<file path="src/rtl/roxxon_pkg.sv">
// rtl/roxxon_pkg.sv - shared state encoding and sizing for the SIMD fetch path
package roxxon_pkg;

  localparam int N = 16;
  localparam int REGN = 512;
  localparam int PCW = $clog2(REGN / 2);
  localparam logic [31:0] HALT_OP = 32'd0;

  typedef enum logic [2:0] {
    S_IDLE,
    S_LOAD_B,
    S_LOAD_A,
    S_FETCH,
    S_EXEC,
    S_WB,
    S_HALT
  } seq_state_t;

endpackage

</file>
<file path="src/rtl/mod_n_counter.sv">
// rtl/mod_n_counter.sv - modulo-N row counter with clear, enable and terminal count
module mod_n_counter #(
  parameter int N = 16,
  parameter int W = (N > 1) ? $clog2(N) : 1
) (
  input  logic         CLK,
  input  logic         rst,
  input  logic         clr,
  input  logic         en,
  output logic [W-1:0] count,
  output logic         tc
);

  assign tc = (count == W'(N - 1));

  // Wrapping on the terminal row leaves the counter at 0 for the next phase.
  always_ff @(posedge CLK) begin
    if (rst || clr) begin
      count <= '0;
    end else if (en) begin
      count <= tc ? '0 : count + W'(1);
    end
  end

endmodule

</file>
<file path="src/rtl/fetch_sequencer.sv">
// rtl/fetch_sequencer.sv - load/fetch/execute/writeback sequencer for the SIMD fetch unit
module fetch_sequencer #(
  parameter int N = roxxon_pkg::N,
  parameter int REGN = roxxon_pkg::REGN,
  parameter logic [31:0] ADDR = 32'h0000_0000,
  parameter logic [31:0] HALT_OP = roxxon_pkg::HALT_OP,
  localparam int RW = $clog2(N),
  localparam int PCW = $clog2(REGN / 2)
) (
  input  logic           CLK,
  input  logic           RSTN,
  input  logic           START,
  input  logic           MAT_VALID,
  output logic           LOAD_EN,
  output logic           MATAB_SEL,
  output logic [RW-1:0]  ROW_IDX,
  output logic           INSTR_REQ,
  output logic [PCW-1:0] PC_INS,
  input  logic           INSTR_VALID,
  input  logic [31:0]    INSTR,
  output logic [31:0]    INSTR_REG,
  output logic           EXEC_START,
  input  logic           EXEC_DONE,
  output logic           DOUT_MUX,
  output logic           OUT_VALID,
  input  logic           OUT_READY,
  output logic           BUSY,
  output logic           DONE
);

  import roxxon_pkg::*;

  localparam logic [PCW-1:0] PC_ADDR = ADDR[PCW-1:0];
  localparam logic [PCW-1:0] PC_LAST = PCW'(REGN / 2 - 1);

  seq_state_t state, state_nxt;
  logic       cnt_clr, cnt_en, row_tc;
  logic       pc_inc, pc_load, ir_load, exec_start_nxt;

  mod_n_counter #(.N(N), .W(RW)) u_row_cnt (
    .CLK   (CLK),
    .rst   (RSTN),
    .clr   (cnt_clr),
    .en    (cnt_en),
    .count (ROW_IDX),
    .tc    (row_tc)
  );

  always_ff @(posedge CLK) begin
    if (RSTN) begin
      state <= S_IDLE;
    end else begin
      state <= state_nxt;
    end
  end

  always_ff @(posedge CLK) begin
    if (RSTN) begin
      PC_INS     <= PC_ADDR;
      INSTR_REG  <= '0;
      EXEC_START <= 1'b0;
    end else begin
      EXEC_START <= exec_start_nxt;
      if (ir_load) begin
        INSTR_REG <= INSTR;
      end
      if (pc_load) begin
        PC_INS <= PC_ADDR;
      end else if (pc_inc) begin
        PC_INS <= (PC_INS == PC_LAST) ? '0 : PC_INS + PCW'(1);
      end
    end
  end

  always_comb begin
    state_nxt      = state;
    cnt_clr        = 1'b0;
    cnt_en         = 1'b0;
    pc_inc         = 1'b0;
    pc_load        = 1'b0;
    ir_load        = 1'b0;
    exec_start_nxt = 1'b0;
    LOAD_EN        = 1'b0;
    MATAB_SEL      = 1'b0;
    INSTR_REQ      = 1'b0;
    DOUT_MUX       = 1'b0;
    OUT_VALID      = 1'b0;
    BUSY           = 1'b1;
    DONE           = 1'b0;
    case (state)
      S_IDLE: begin
        BUSY = 1'b0;
        if (START) begin
          state_nxt = S_LOAD_B;
          cnt_clr   = 1'b1;
        end
      end
      S_LOAD_B: begin
        LOAD_EN = MAT_VALID;
        cnt_en  = MAT_VALID;
        if (MAT_VALID && row_tc) begin
          state_nxt = S_LOAD_A;
        end
      end
      S_LOAD_A: begin
        MATAB_SEL = 1'b1;
        LOAD_EN   = MAT_VALID;
        cnt_en    = MAT_VALID;
        if (MAT_VALID && row_tc) begin
          state_nxt = S_FETCH;
        end
      end
      S_FETCH: begin
        INSTR_REQ = 1'b1;
        if (INSTR_VALID) begin
          ir_load = 1'b1;
          if (INSTR == HALT_OP) begin
            state_nxt = S_HALT;
          end else begin
            state_nxt      = S_EXEC;
            exec_start_nxt = 1'b1;
          end
        end
      end
      S_EXEC: begin
        if (EXEC_DONE) begin
          state_nxt = S_WB;
          cnt_clr   = 1'b1;
        end
      end
      S_WB: begin
        // Row index only moves on an accepted transfer, so a stalled row is held.
        DOUT_MUX  = 1'b1;
        OUT_VALID = 1'b1;
        cnt_en    = OUT_READY;
        if (OUT_READY && row_tc) begin
          state_nxt = S_FETCH;
          pc_inc    = 1'b1;
        end
      end
      S_HALT: begin
        BUSY = 1'b0;
        DONE = 1'b1;
        if (START) begin
          state_nxt = S_LOAD_B;
          cnt_clr   = 1'b1;
          pc_load   = 1'b1;
        end
      end
      default: state_nxt = S_IDLE;
    endcase
  end

endmodule

</file>
<file path="config.mk">
export PLATFORM = ihp-sg13g2
export DESIGN_NAME = fetch_sequencer
export DESIGN_NICKNAME = d
export VERILOG_FILES = /design/src/rtl/roxxon_pkg.sv /design/src/rtl/mod_n_counter.sv /design/src/rtl/fetch_sequencer.sv
export SDC_FILE = /design/constraint.sdc
export NUM_CORES = 1
export LEC_CHECK = 0
export BUFFER_PORTS_ARGS = -buffer_cell sg13g2_buf_2
export CORE_MARGIN = 20
export CORE_UTILIZATION = 55
export CTS_CLUSTER_DIAMETER = 150
export CTS_CLUSTER_SIZE = 8
export DETAILED_ROUTE_END_ITERATION = 8
export GPL_ROUTABILITY_DRIVEN = 0
export HOLD_SLACK_MARGIN = 0.02
export PLACE_DENSITY = 0.92
export SLEW_MARGIN = 20
export SYNTH_ARGS = -nofsm -noshare
export SYNTH_HDL_FRONTEND = slang
export SYNTH_SLANG_ARGS = --single-unit
</file>
<file path="constraint.sdc">
create_clock -name CLK -period 2.35 [get_ports CLK]
set_input_delay 0.3525 -clock CLK [delete_from_list [all_inputs] [get_ports CLK]]
set_output_delay 0.3525 -clock CLK [all_outputs]
set_load 0.02 [all_outputs]
</file>
==> impl_metrics.ini, run 1 <==
[floorplan]
die_y_um = 130
initial_core_util_pct = 57.0
dieArea_sq_um = 16800
die_w_um = 130
core_area_sq_um = 7760
io_pins = 91
nWellTaps = 0
row_count = 23

[pwr]
vdd_drop_max_mv = 5.95
powerDensity_nw_per_um2 = 334
p_leak_uw = 0.167

[logic_synthesis]
ys_ff_latch = 48
synth.avg_cell_area_sq_um = 16.9
ys_types = 36
synthCells = 262
synth_area_sq_um = 4430
seq_area_frac_synth_pct = 53.1
yosysWarnings = 1

[setup_path]
startpoint = state[1]
cp.buffers_inverters = 3
cp-start-kind = register
cp_max_fo = 8
endpoint = INSTR_REG[18]
worst-path-stages = 8
r2r_end = INSTR_REG[18]
critPathMostFrequentCell = buf_1
critical-path-slowest-cell = dfrbpq_1
reg2regPathDepth = 8
reg2reg_from = state[1]
cp_slowest_stage_delay_ns = 0.21
path_cells = nor2b_1, and2_1, and2_1, buf_1, buf_1, buf_1, nand2_1, a21oi_1
crit_required_ns = 2.45
path_delay_family = buffers and inverters
crit_arrival_ns = 1.53
endpoint_kind = register
r2r_setup_slack_ns = 0.92
path_class = register to register

[status]
outcome = finished clean

[global_route]
grt_first_pass_wirelength_um = 14800
grt-ovfl-total = 0
antenna_found_initial = 0
grt.total_usage_pct = 7.96
grt_pass1_vias = 2199
grt_max_degree = 9

[cts]
cts.htree.levels = 3
cts_tree = done
clk_path_buf_depth = 2
cts_setup_buffers = 0
hold_buffers = 0
cts_root_buffer = buf_4
clock_sinks = 48
cts_made_buffers = 9
clkTransAtPathRegs_ns = 0.05
clkLatencyLatePin_ns = 0.23
ctsResizeCount = 0

[finish]
drive_above_1_share_pct = 26.2
fillCellCount = 371
finish.utilization_pct = 71.4
fin_area_sq_um = 5540
fin_nets = 450
n_antenna_cell = 0
syn_to_final_growth_pct = 25.3

[sta]
setup_tns_ns = 0
slew-limit-headroom_pct = 91.0
max_freq_ghz = 0.699
skew_ns = 0.00585
min_period_ns = 1.43
slew_viol_final = 0
rsz0062_at_grt = false
post-route-period-util_pct = 60.8
hold_violations = 0
setup_viol = 0
final.setup.worst_slack_ns = 0.920
tightest_slew_ns = 0.226
drv_fanout = 0

[placement]
place_hpwl_um = 7920
io_buffer_count = 90
dp_slack_ns = 0.938
placedInstanceArea_sq_um = 5410

[route]
postRouteAntennaNets = 0
post_drt_wl_per_cell_um = 23.6
drt_wl_total_um = 9640
vias = 2218
drt_iter0_drc = 149
drc = 0
dr.pass1.iters = 4
vias_per_cell = 5.42

[run]
drv_cap = 0

[hold_path]
hold_class = input pin to register
-- through the flow --
step	total power (uW)	hold slack (ns)	cells
finish	1850	0.295	409
global route	1930	0.278	409
CTS	1860	0.281	409
detailed placement	1550	0.291	400
global placement	1540	0.285	400
floorplan	1510	0.334	309
-- metal layers --
layer / GRT usage [%] / part of all wire [%] / wire (um) / up-vias
Metal1: - / - / - / 1162
Metal2: 23.3 / 61 / 5870 / 1011
Metal5: 0 / 0.062 / 6 / -
Metal4: 0 / 2.2 / 208 / 2
Metal3: 10.4 / 37 / 3560 / 43
-- where the power goes --
part / switching (uW) / total, uW / internal, uW
Clock: 170 / 311 / 141
Combinational: 207 / 352 / 145
Sequential: 21.0 / 1190 / 1170
-- worst register-to-register path, stage by stage, from the launching register on --
cell and delay (ns):
dfrbpq_1 0.21, nor2b_1 0.13, and2_1 0.14, and2_1 0.14, buf_1 0.14, buf_1 0.18, buf_1 0.20, nand2_1 0.09
a21oi_1 0.08
-- registers in the layout (all words and copies together), names as in the netlist --
name and flops:
INSTR_REG 32, PC_INS 8, u_row_cnt.count 4, state 3, EXEC_START 1
-- synthesized netlist by cell type --
| cell | number | area share, % |
|---|---|---|
| mux2_2 | 1 | 0.45 |
| and3_2 | 2 | 0.57 |
| nand3_1 | 5 | 1.0 |
| inv_4 | 1 | 0.25 |
| or2_1 | 1 | 0.21 |
| dfrbpq_1 | 48 | 53 |
| or3_1 | 2 | 0.57 |
| a22oi_1 | 1 | 0.25 |
| and2_1 | 4 | 0.82 |
| nand3b_1 | 1 | 0.29 |
| nor2_1 | 16 | 2.6 |
| nor2_2 | 1 | 0.25 |
| nor2b_2 | 1 | 0.29 |
| nor4_1 | 10 | 2.5 |
| buf_8 | 4 | 2.1 |
| buf_16 | 2 | 2.1 |
| xor2_1 | 9 | 3.0 |
| and4_1 | 1 | 0.33 |
| buf_4 | 4 | 1.3 |
| buf_2 | 3 | 0.62 |
| nor3_1 | 5 | 1.0 |
| tiehi | 1 | 0.16 |
| nand2_1 | 71 | 12 |
| or4_1 | 2 | 0.66 |
| a21oi_1 | 34 | 7.0 |
| o21ai_1 | 6 | 1.2 |
| xnor2_1 | 2 | 0.66 |
| buf_1 | 5 | 0.82 |
| a221oi_1 | 1 | 0.33 |
| inv_1 | 5 | 0.62 |
| nand4_1 | 7 | 1.7 |
| nand2b_2 | 1 | 0.33 |
| nor2b_1 | 2 | 0.41 |
| nand2b_1 | 1 | 0.21 |
| a21o_1 | 1 | 0.29 |
| and4_2 | 1 | 0.37 |
-- worst min-delay path by stage --
stage | startpoint | end | slack, ns | cells past startpoint
2_1_floorplan | INSTR_REG[0] | INSTR_REG[0] | 0.33 | 2
3_3_place_gp | INSTR_REG[17] | INSTR_REG[17] | 0.29 | 2
3_5_place_dp | INSTR_REG[15] | INSTR_REG[15] | 0.29 | 2
4_1_cts | INSTR[12] | INSTR_REG[12] | 0.28 | 3
5_1_grt | INSTR[9] | INSTR_REG[9] | 0.28 | 3
6_report | INSTR[9] | INSTR_REG[9] | 0.30 | 3
-- cells by family after synthesis --
family          synth area share (%)
buf+inv                         7.79
flops                           53.1
simple gates                    25.8
other cells                    0.164
xor+xnor                        3.61
mux                            0.451
compound gates                  9.06
-- final cells by class --
type	instances	area (sq um)	area share, %
flip-flops and latches	48	2350	42.4
multi-input cells	189	1720	31.1
repair buffers	109	954	17.2
tie cells	48	348	6.28
clock buffers	9	131	2.36
inverters	6	38.1	0.687
-- cells in the final DEF, fill, tap and decap left out --
| master | count |
|---|---|
| or2_1 | 1 |
| tiehi | 48 |
| inv_1 | 5 |
| buf_2 | 90 |
| nor4_1 | 10 |
| or4_1 | 2 |
| a21o_1 | 1 |
| nor2_2 | 1 |
| nand2_1 | 71 |
| o21ai_1 | 6 |
| dfrbpq_1 | 48 |
| a22oi_1 | 1 |
| buf_4 | 9 |
| mux2_2 | 1 |
| a221oi_1 | 1 |
| or3_1 | 2 |
| nor2b_1 | 2 |
| and2_1 | 4 |
| nand3_1 | 5 |
| and3_2 | 2 |
| xor2_1 | 9 |
| and4_1 | 1 |
| nand2b_1 | 1 |
| nand3b_1 | 1 |
| nand4_1 | 7 |
| buf_1 | 19 |
| nand2b_2 | 1 |
| a21oi_1 | 34 |
| nor2b_2 | 1 |
| nor2_1 | 16 |
| nor3_1 | 5 |
| inv_4 | 1 |
| and4_2 | 1 |
| xnor2_1 | 2 |
Note: power is estimated with default switching activity, not from simulation.
==> inputs of run 2 (changes only) <==
- CORE_UTILIZATION: 55 -> 51
- PLACE_DENSITY: 0.92 -> 0.86
- clock period: 2.35 -> 1.4 ns (I/O delays scaled with it)
==> run 2 against run 1 <==
Cell area is 0.59% higher; critical path type is now register to output port; clock power is 68% higher; sequential power is 67% higher; clock skew is 0.0012 ns higher; non-clock buffer count is 2 higher; sequential cell count stayed put; wire length is 3.5% lower; register-to-register slack worse by 0.75 ns.
==> impl_metrics.ini, run 2 (synthesized netlist as in run 1, its figures left out) <==
[setup_path]
path_cells = buf_1, xor2_1, and3_2, buf_2
endpoint_kind = output port
cp_slowest_stage_delay_ns = 0.20
path_class = register to output port
crit_required_ns = 1.19
cp_max_fo = 8
r2r_setup_slack_ns = 0.17
crit_arrival_ns = 1.03
cp-start-kind = register
critical-path-slowest-cell = dfrbpq_1

[cts]
cts_setup_buffers = 0
cts_tree = done
cts.htree.levels = 3
clk_path_buf_depth = 2
cts_root_buffer = buf_4
clkTransAtPathRegs_ns = 0.04
clkLatencyLatePin_ns = 0.23
clock_sinks = 48
hold_buffers = 0
ctsResizeCount = 0
cts_made_buffers = 9

[sta]
post-route-period-util_pct = 88.6
min_period_ns = 1.24
setup_viol = 0
hold_violations = 0
tightest_slew_ns = 0.210
slew_viol_final = 0
max_freq_ghz = 0.806
rsz0062_at_grt = false
skew_ns = 0.00703
drv_fanout = 0
slew-limit-headroom_pct = 91.6
holdWs_ns = 0.139
setup_tns_ns = 0

[route]
drt_wl_total_um = 9300
vias = 2145
post_drt_wl_per_cell_um = 22.6
postRouteAntennaNets = 0
dr.pass1.iters = 4
drt_iter0_drc = 109
drc = 0
vias_per_cell = 5.22

[placement]
place_hpwl_um = 7790
dp_cells = 402
placedInstanceArea_sq_um = 5450
io_buffer_count = 90

[global_route]
grt.total_usage_pct = 7.36
antenna_found_initial = 0
grt-ovfl-total = 0
grt_pass1_vias = 2222
grt_max_degree = 9
grt_first_pass_wirelength_um = 14400

[finish]
regMostFlops = INSTR_REG
syn_to_final_growth_pct = 26.0
n_antenna_cell = 0
fillCellCount = 423
drive_above_1_share_pct = 26.5
finalNonFillerCells = 411
fin_area_sq_um = 5580
final_common_cell = buf_2
largest_reg_flops = 32
fin_nets = 452
final_cell_mix = buf_2 (91), nand2_1 (71), dfrbpq_1 (48), tiehi (48), a21oi_1 (34)
reg.largest.list = INSTR_REG: 32 flops, PC_INS: 8 flops, u_row_cnt.count: 4 flops

[floorplan]
core_area_sq_um = 8050
die_y_um = 133
dieArea_sq_um = 17700
nWellTaps = 0
initial_core_util_pct = 54.9
row_count = 23
io_pins = 91
die_w_um = 133

[pwr]
powerDensity_nw_per_um2 = 558
vdd_drop_max_mv = 8.95
p_total_uw = 3110
p_leak_uw = 0.177

[hold_path]
hold_class = input pin to register

[run]
drv_cap = 0

[status]
outcome = finished clean
-- run 2: final cells by class --
| class | instances | area (sq um) | share of cell area (%) |
|---|---|---|---|
| repair buffers | 111 | 987 | 17.7 |
| flip-flops and latches | 48 | 2350 | 42.2 |
| multi-input cells | 189 | 1720 | 30.9 |
| inverters | 6 | 38.1 | 0.683 |
| clock buffers | 9 | 131 | 2.34 |
| tie cells | 48 | 348 | 6.25 |
-- run 2: critical path: cells and delay by family (launching register included) --
family                 cells  cell delay [ns]
AND/OR/NAND/NOR            1             0.17
XOR/XNOR                   1             0.15
buffers and inverters      2             0.28
flip-flops                 1             0.20
-- run 2: routing by layer --
layer	wire, um	GRT usage, %
Metal5	0	0
Metal4	218	0
Metal3	3680	10.3
Metal2	5400	20.5
-- run 2: worst paths after layout --
path	startpoint	end	cells past startpoint
max	state[0]	LOAD_EN	4
min reg2reg	INSTR_REG[14]	INSTR_REG[14]	2
min	RSTN	state[0]	2
max reg2reg	u_row_cnt.count[1]	PC_INS[3]	5
-- run 2: power breakdown --
group | switching [uW] | internal [uW]
Sequential | 28.8 | 1960
Clock | 284 | 236
Combinational | 355 | 253
Total | 668 | 2450
-- run 2: per-stage QoR --
step | utilization (%) | setup slack, ns
floorplan | - | 0.222
global placement | 67.6 | 0.223
detailed placement | 67.6 | 0.187
CTS | 69.2 | 0.147
global route | 69.2 | 0.0604
finish | 69.2 | 0.160
